## src/rtl/fifo_uart_tx_pkg.sv

```systemverilog
// Shared types and constants for the FIFO-fed UART transmitter.
// The frame FSM states and the parity-type encoding live here.
package fifo_uart_tx_pkg;

    typedef enum logic [2:0] {
        ST_IDLE   = 3'd0,
        ST_START  = 3'd1,
        ST_DATA   = 3'd2,
        ST_PARITY = 3'd3,
        ST_STOP   = 3'd4
    } tx_state_e;

    localparam logic PAR_EVEN = 1'b0;
    localparam logic PAR_ODD  = 1'b1;

    function automatic logic [7:0] eff_prescale8(input logic [7:0] p);
        return (p == 8'd0) ? 8'd1 : p;
    endfunction

endpackage

```

## src/rtl/fifo_uart_tx_if.sv

```systemverilog
// Read-side FIFO port: empty flag, head word and pop strobe.
// master is the FIFO, slave is the single reader.
interface fifo_uart_tx_if #(
    parameter int DATA_WIDTH = 8
);
    logic                  fifo_empty;
    logic [DATA_WIDTH-1:0] fifo_rd_data;
    logic                  fifo_rd_inc;

    modport master (
        output fifo_empty,
        output fifo_rd_data,
        input  fifo_rd_inc
    );

    modport slave (
        input  fifo_empty,
        input  fifo_rd_data,
        output fifo_rd_inc
    );
endinterface

```

## src/rtl/fifo_uart_tx_baud_counter.sv

```systemverilog
// Bit-time counter: counts 0..P-1 and flags the last cycle of each bit.
// Cleared on every pop so a new frame always starts on a fresh bit.
module tx_baud_counter #(
    parameter int PRESCALE_WIDTH = 8
) (
    input  logic                      clk,
    input  logic                      rst,
    input  logic                      clr,
    input  logic                      en,
    input  logic [PRESCALE_WIDTH-1:0] prescale,
    output logic                      bit_last
);

    logic [PRESCALE_WIDTH-1:0] cnt_q;
    logic [PRESCALE_WIDTH-1:0] cnt_d;

    assign bit_last = (cnt_q == prescale - PRESCALE_WIDTH'(1));

    always_comb begin
        cnt_d = cnt_q;
        if (clr) begin
            cnt_d = '0;
        end else if (en) begin
            cnt_d = bit_last ? '0 : cnt_q + PRESCALE_WIDTH'(1);
        end
    end

    always_ff @(posedge clk) begin
        if (rst) begin
            cnt_q <= '0;
        end else begin
            cnt_q <= cnt_d;
        end
    end

endmodule

```

## src/rtl/fifo_uart_tx.sv

```systemverilog
// UART frame serializer fed directly from the read side of a FIFO.
// Pops a word when idle or at the end of a stop bit, then shifts it out.
module fifo_uart_tx
    import fifo_uart_tx_pkg::*;
#(
    parameter int DATA_WIDTH     = 8,
    parameter int PRESCALE_WIDTH = 8
) (
    input  logic                      clk,
    input  logic                      rst,
    fifo_uart_tx_if.slave             fifo,
    input  logic                      par_en,
    input  logic                      par_typ,
    input  logic [PRESCALE_WIDTH-1:0] prescale,
    output logic                      tx_out,
    output logic                      busy
);

    localparam int BIT_W = (DATA_WIDTH > 1) ? $clog2(DATA_WIDTH) : 1;
    localparam logic [BIT_W-1:0] LAST_BIT = BIT_W'(DATA_WIDTH - 1);

    tx_state_e                 state_q;
    tx_state_e                 state_d;
    logic [BIT_W-1:0]          bit_q;
    logic [BIT_W-1:0]          bit_d;
    logic [DATA_WIDTH-1:0]     data_q;
    logic [DATA_WIDTH-1:0]     data_d;
    logic                      par_bit_q;
    logic                      par_bit_d;
    logic                      par_en_q;
    logic                      par_en_d;
    logic [PRESCALE_WIDTH-1:0] pre_q;
    logic [PRESCALE_WIDTH-1:0] pre_d;
    logic                      tx_q;
    logic                      tx_d;
    logic                      busy_q;
    logic                      busy_d;

    logic pop;
    logic bit_last;
    logic cnt_en;

    // A pop is only legal at a frame boundary and never under reset.
    assign pop = ((state_q == ST_IDLE) ||
                  ((state_q == ST_STOP) && bit_last)) &&
                 !fifo.fifo_empty && !rst;

    assign fifo.fifo_rd_inc = pop;
    assign cnt_en = (state_q != ST_IDLE);

    tx_baud_counter #(
        .PRESCALE_WIDTH(PRESCALE_WIDTH)
    ) u_baud (
        .clk      (clk),
        .rst      (rst),
        .clr      (pop),
        .en       (cnt_en),
        .prescale (pre_q),
        .bit_last (bit_last)
    );

    always_ff @(posedge clk) begin
        if (rst) begin
            state_q   <= ST_IDLE;
            bit_q     <= '0;
            data_q    <= '0;
            par_bit_q <= 1'b0;
            par_en_q  <= 1'b0;
            pre_q     <= PRESCALE_WIDTH'(1);
            tx_q      <= 1'b1;
            busy_q    <= 1'b0;
        end else begin
            state_q   <= state_d;
            bit_q     <= bit_d;
            data_q    <= data_d;
            par_bit_q <= par_bit_d;
            par_en_q  <= par_en_d;
            pre_q     <= pre_d;
            tx_q      <= tx_d;
            busy_q    <= busy_d;
        end
    end

    always_comb begin
        state_d   = state_q;
        bit_d     = bit_q;
        data_d    = data_q;
        par_bit_d = par_bit_q;
        par_en_d  = par_en_q;
        pre_d     = pre_q;

        if (pop) begin
            data_d    = fifo.fifo_rd_data;
            par_bit_d = (^fifo.fifo_rd_data) ^ (par_typ == PAR_ODD);
            par_en_d  = par_en;
            pre_d     = (prescale == '0) ? PRESCALE_WIDTH'(1) : prescale;
        end

        unique case (state_q)
            ST_IDLE: begin
                if (pop) begin
                    state_d = ST_START;
                end
            end
            ST_START: begin
                if (bit_last) begin
                    state_d = ST_DATA;
                    bit_d   = '0;
                end
            end
            ST_DATA: begin
                if (bit_last) begin
                    if (bit_q == LAST_BIT) begin
                        state_d = par_en_q ? ST_PARITY : ST_STOP;
                        bit_d   = '0;
                    end else begin
                        bit_d = bit_q + BIT_W'(1);
                    end
                end
            end
            ST_PARITY: begin
                if (bit_last) begin
                    state_d = ST_STOP;
                end
            end
            ST_STOP: begin
                if (bit_last) begin
                    state_d = pop ? ST_START : ST_IDLE;
                end
            end
            default: begin
                state_d = ST_IDLE;
            end
        endcase
    end

    // Line level is registered from the next state so it lines up with it.
    always_comb begin
        tx_d   = 1'b1;
        busy_d = (state_d != ST_IDLE);
        unique case (state_d)
            ST_IDLE:   tx_d = 1'b1;
            ST_START:  tx_d = 1'b0;
            ST_DATA:   tx_d = data_d[bit_d];
            ST_PARITY: tx_d = par_bit_d;
            ST_STOP:   tx_d = 1'b1;
            default:   tx_d = 1'b1;
        endcase
    end

    assign tx_out = tx_q;
    assign busy   = busy_q;

endmodule
```

## src/flat_wrapper.sv

```systemverilog
// flat-port wrapper written by rule: the top's interface ports become plain ports
module fifo_uart_tx_flat import fifo_uart_tx_pkg::*;
#(
    parameter int DATA_WIDTH     = 8,
    parameter int PRESCALE_WIDTH = 8
)
  (clk, rst, par_en, par_typ, prescale, tx_out, busy, fifo_fifo_empty, fifo_fifo_rd_data, fifo_fifo_rd_inc);
  fifo_uart_tx_if #(.DATA_WIDTH(DATA_WIDTH)) fifo_i ();
  input  logic clk;
  input  logic rst;
  input  logic par_en;
  input  logic par_typ;
  input  logic [PRESCALE_WIDTH-1:0] prescale;
  output logic tx_out;
  output logic busy;
  input wire logic [$bits(fifo_i.fifo_empty)-1:0] fifo_fifo_empty;
  input wire logic [$bits(fifo_i.fifo_rd_data)-1:0] fifo_fifo_rd_data;
  output wire logic [$bits(fifo_i.fifo_rd_inc)-1:0] fifo_fifo_rd_inc;
  assign fifo_i.fifo_empty = fifo_fifo_empty;
  assign fifo_i.fifo_rd_data = fifo_fifo_rd_data;
  assign fifo_fifo_rd_inc = fifo_i.fifo_rd_inc;
  fifo_uart_tx #(.DATA_WIDTH(DATA_WIDTH), .PRESCALE_WIDTH(PRESCALE_WIDTH)) u_core (.clk(clk), .rst(rst), .fifo(fifo_i), .par_en(par_en), .par_typ(par_typ), .prescale(prescale), .tx_out(tx_out), .busy(busy));
endmodule
```

## config.mk

```make
export PLATFORM = asap7
export DESIGN_NAME = fifo_uart_tx_flat
export DESIGN_NICKNAME = d
export VERILOG_FILES = /design/src/rtl/fifo_uart_tx_pkg.sv /design/src/rtl/fifo_uart_tx_if.sv /design/src/rtl/fifo_uart_tx_baud_counter.sv /design/src/rtl/fifo_uart_tx.sv /design/src/flat_wrapper.sv
export SDC_FILE = /design/constraint.sdc
export NUM_CORES = 1
export LEC_CHECK = 0
export BUFFER_PORTS_ARGS = -buffer_cell BUFx2_ASAP7_75t_R
export CORE_ASPECT_RATIO = 1.1
export CORE_UTILIZATION = 50
export CORNER = TC
export CTS_BUF_LIST = BUFx2_ASAP7_75t_R BUFx4_ASAP7_75t_R BUFx8_ASAP7_75t_R
export DETAILED_ROUTE_END_ITERATION = 10
export GPL_ROUTABILITY_DRIVEN = 1
export HOLD_SLACK_MARGIN = 12.0
export PLACE_DENSITY_LB_ADDON = 0.12
export RECOVER_POWER = 25
export SLEW_MARGIN = 10
export SYNTH_ARGS = -nofsm -noshare
export SYNTH_HDL_FRONTEND = slang
export SYNTH_SLANG_ARGS = --single-unit
```

## constraint.sdc

```tcl
# times in ps, capacitances in fF
create_clock -name clk -period 960 [get_ports clk]
set_input_delay 0 -clock clk [delete_from_list [all_inputs] [get_ports clk]]
set_output_delay 0 -clock clk [all_outputs]
set_load 2 [all_outputs]
```

==> results.sh <==
export IMPL_avgSynthCellArea_sq_um=0.1259
export IMPL_ys_ff_latch=34
export IMPL_rsz0062_at_grt="no"
export IMPL_ys_warn_count=1
export IMPL_end_kind="primary output"
export IMPL_gr_usage_all_layers=0.07784
export IMPL_synthArstFlopShare=0
export IMPL_leakage_nw=31.38
export IMPL_worstMarginPinSlew_ps=222.1
export IMPL_critical_path_max_fanout=31
export IMPL_fp_coreArea_sq_um=59.92
export IMPL_htree_levels=2
export IMPL_io_buffers=23
export IMPL_place_hpwl_um=400.9
export IMPL_n_antenna_cell=0
export IMPL_cpLargestDelayFamily="simple AND/OR/NAND/NOR gates"
export IMPL_critPathMaxStageDelay_ps=122
export IMPL_cts_max_path_buffers=2
export IMPL_crit_slowest_cell="NAND2x1"
export IMPL_cts_buffers=5
export IMPL_cp_required_ps=960
export IMPL_route_detailed_drc=0
export IMPL_ys_seq_area_frac=0.3255
export IMPL_pin_count=24
export IMPL_die_x_um=9.441
export IMPL_clock_latency_ps=50
export IMPL_r2r_end="u_core.tx_out$_SDFF_PP1_"
export IMPL_power_density_mw_per_mm2=2711
export IMPL_setup_viol=0
export IMPL_grt_pass1_vias=2235
export IMPL_cp_arrival_ps=557
export IMPL_layout_drive_gt1_share=0.4751
export IMPL_place_inst=312
export IMPL_slew_headroom=0.3060
export IMPL_cts_resized=0
export IMPL_synth_top_cell_by_area="DFFHQNx1"
export IMPL_fill_cells=331
export IMPL_drt_iter0_drc=65
export IMPL_fin_ws_ps=403.2
export IMPL_cp_num_buf_inv=2
export IMPL_startpoint_type="register"
export IMPL_synth_distinct_cells=34
export IMPL_die_h_um=10.19
export IMPL_r2r_start="u_core.pre_q[1]$_SDFFE_PP0P_"
export IMPL_grt_max_degree=32
export IMPL_whs_path_depth=4
export IMPL_hold_path_endpoint="u_core.data_q[0]$_SDFF_PP0_"
export IMPL_vias=2375
export IMPL_syn2layout_area_growth_pct=19.00
export IMPL_holdWs_ps=16.66
export IMPL_outcome="completed"
export IMPL_yosysMostFrequentCell="DFFHQNx1"
export IMPL_drt_wl_total_um=564
export IMPL_path_cells="AND4x1 > AND4x1 > NOR3x1 > AND2x2 > AO21x1 > NAND2x1 > INVx1 > BUFx2"
export IMPL_peakVddDrop_uv=596.1
export IMPL_rr_worst_depth=10
export IMPL_crit_type="register to primary output"
export IMPL_synthTopCellsByCount="DFFHQNx1 (34), INVx1 (30), AO21x1 (19)"
export IMPL_wl_per_cell_um=1.562
export IMPL_period_share=0.5800
export IMPL_ys_flop_type="DFFHQNx1"
export IMPL_grt_pass1_wl_um=958
export IMPL_yosys_top_cells_area="DFFHQNx1 (33%), XNOR2x2 (6.8%), OA211x2 (6.1%)"
export IMPL_tritoncts="built"
export IMPL_hp_class="primary input to register"
export IMPL_antenna_left=0
export IMPL_dr_pass1_iters=3
export IMPL_path_depth=8
export IMPL_min_from="fifo_fifo_rd_data[0]"
export IMPL_reg2reg_slack_ps=417
export IMPL_hold_viol_final=0
export IMPL_clkTransAtPathRegs_ps=30
export IMPL_cts_root_buf="BUFx2"
export IMPL_fmax_mhz=1796
export IMPL_syn_num_nets=263
export IMPL_die_area_sq_um=96.16
export IMPL_tns_ps=0
export IMPL_nets=322
export IMPL_start_util=0.5083
export IMPL_synth_top_area_frac=0.3255
export IMPL_postLayoutCoreUtil=0.6049
export IMPL_fin_crit_ps=556.8
export IMPL_gp_congestion=0.5619
export IMPL_cap_violations=0
export IMPL_cts_num_sinks=34
export IMPL_gr_total_overflow=0
export IMPL_skew_ps=3.949
export IMPL_vias_per_cell=6.579
export IMPL_crit_path_frequent_cell="AND4x1"
export IMPL_pre_cts_ws_ps=448.5
export IMPL_drv_slew=0
export IMPL_syn_area_sq_um=30.46
export IMPL_netlist_instances=242
export IMPL_final_cells=361
export IMPL_rows=30
## layout by cell type, fill, tap and decap left out, drive strengths merged, types with 3 or more instances in the layout
master   n
INV     30
XNOR2   13
OA21    12
NOR2     5
AND4     7
DFFHQN  34
NAND3    3
AND2    14
OR3     10
XOR2     4
OR2      5
NAND2   11
AND3    16
OR4      6
AO21    20
OAI21    8
BUF     72
OA211   16
## tightest hold or removal path: stages
cell     delay, ps
BUFx2           15
BUFx2           20
BUFx2           19
OA211x2         30
## worst max path at each step
stage                                         from  slack, ps                        to
2_1_floorplan  u_core.u_baud.cnt_q[2]$_SDFFE_PP0P_        556  u_core.tx_out$_SDFF_PP1_
4_1_cts               u_core.pre_q[1]$_SDFFE_PP0P_        429          fifo_fifo_rd_inc
3_5_place_dp          u_core.pre_q[3]$_SDFFE_PP0P_        449  u_core.tx_out$_SDFF_PP1_
5_1_grt               u_core.pre_q[1]$_SDFFE_PP0P_        376          fifo_fifo_rd_inc
3_3_place_gp          u_core.pre_q[3]$_SDFFE_PP0P_        457  u_core.tx_out$_SDFF_PP1_
6_report              u_core.pre_q[1]$_SDFFE_PP0P_        403          fifo_fifo_rd_inc
## sequential cells by signal (all words and copies together) (netlist names)
signal and count:
u_core.par_en_q 1, u_core.state_q 3, u_core.data_q 8, u_core.par_bit_q 1, u_core.u_baud.cnt_q 8, u_core.bit_q 3, u_core.busy 1, u_core.pre_q 8
u_core.tx_out 1
## power breakdown
part	internal, mW	total [mW]	switching, mW
sequential	0.0453	0.0480	0.00266
clock	0.00737	0.0203	0.0129
combinational	0.0167	0.0300	0.0133
## cells by family (layout without fill, tap and decap cells)
logic type      after synthesis  after routing  synth area share
buf+inv                      43            102           0.08042
simple gates                 80             80            0.2523
xor+xnor                     17             17           0.08952
flops                        34             34            0.3255
compound gates               68             68            0.2523
## per-layer routing
layer / global-route usage / vias to the layer above / routed length, um / part of all wire
M7: 0 / - / 0 / 0
M6: 0 / 0 / 0 / 0
M4: 0.02541 / 22 / 37 / 0.066
M3: 0.1582 / 100 / 284 / 0.50
M1: - / 962 / - / -
M5: 0.02357 / 0 / 18 / 0.032
M2: 0.1709 / 1291 / 224 / 0.40
## layout make-up
cell class / instances / area, sq um / share of cell area
Clock buffer: 7 / 0.5103 / 0.01408
Timing Repair Buffer: 65 / 4.739 / 0.1307
Sequential cell: 34 / 9.914 / 0.2735
Tap cell: 60 / 1.750 / 0.04827
Inverter: 30 / 1.312 / 0.03620
Multi-Input combinational cell: 165 / 18.02 / 0.4972
## per-stage QoR
step | area (sq um) | total power, mW
detailed placement | 32.75 | 0.07662
finish | 36.25 | 0.09826
global route | 36.25 | 0.1015
floorplan | 30.46 | 0.07292
global placement | 32.75 | 0.07665
CTS | 36.32 | 0.09885
## what timing repair did
| action | CTS | global route |
|---|---|---|
| hold buffers | 42 | 0 |
| endpoints found under the hold margin | 22 | 0 |
| setup buffers | 0 | 0 |
Power figures use the tool's default switching activity.
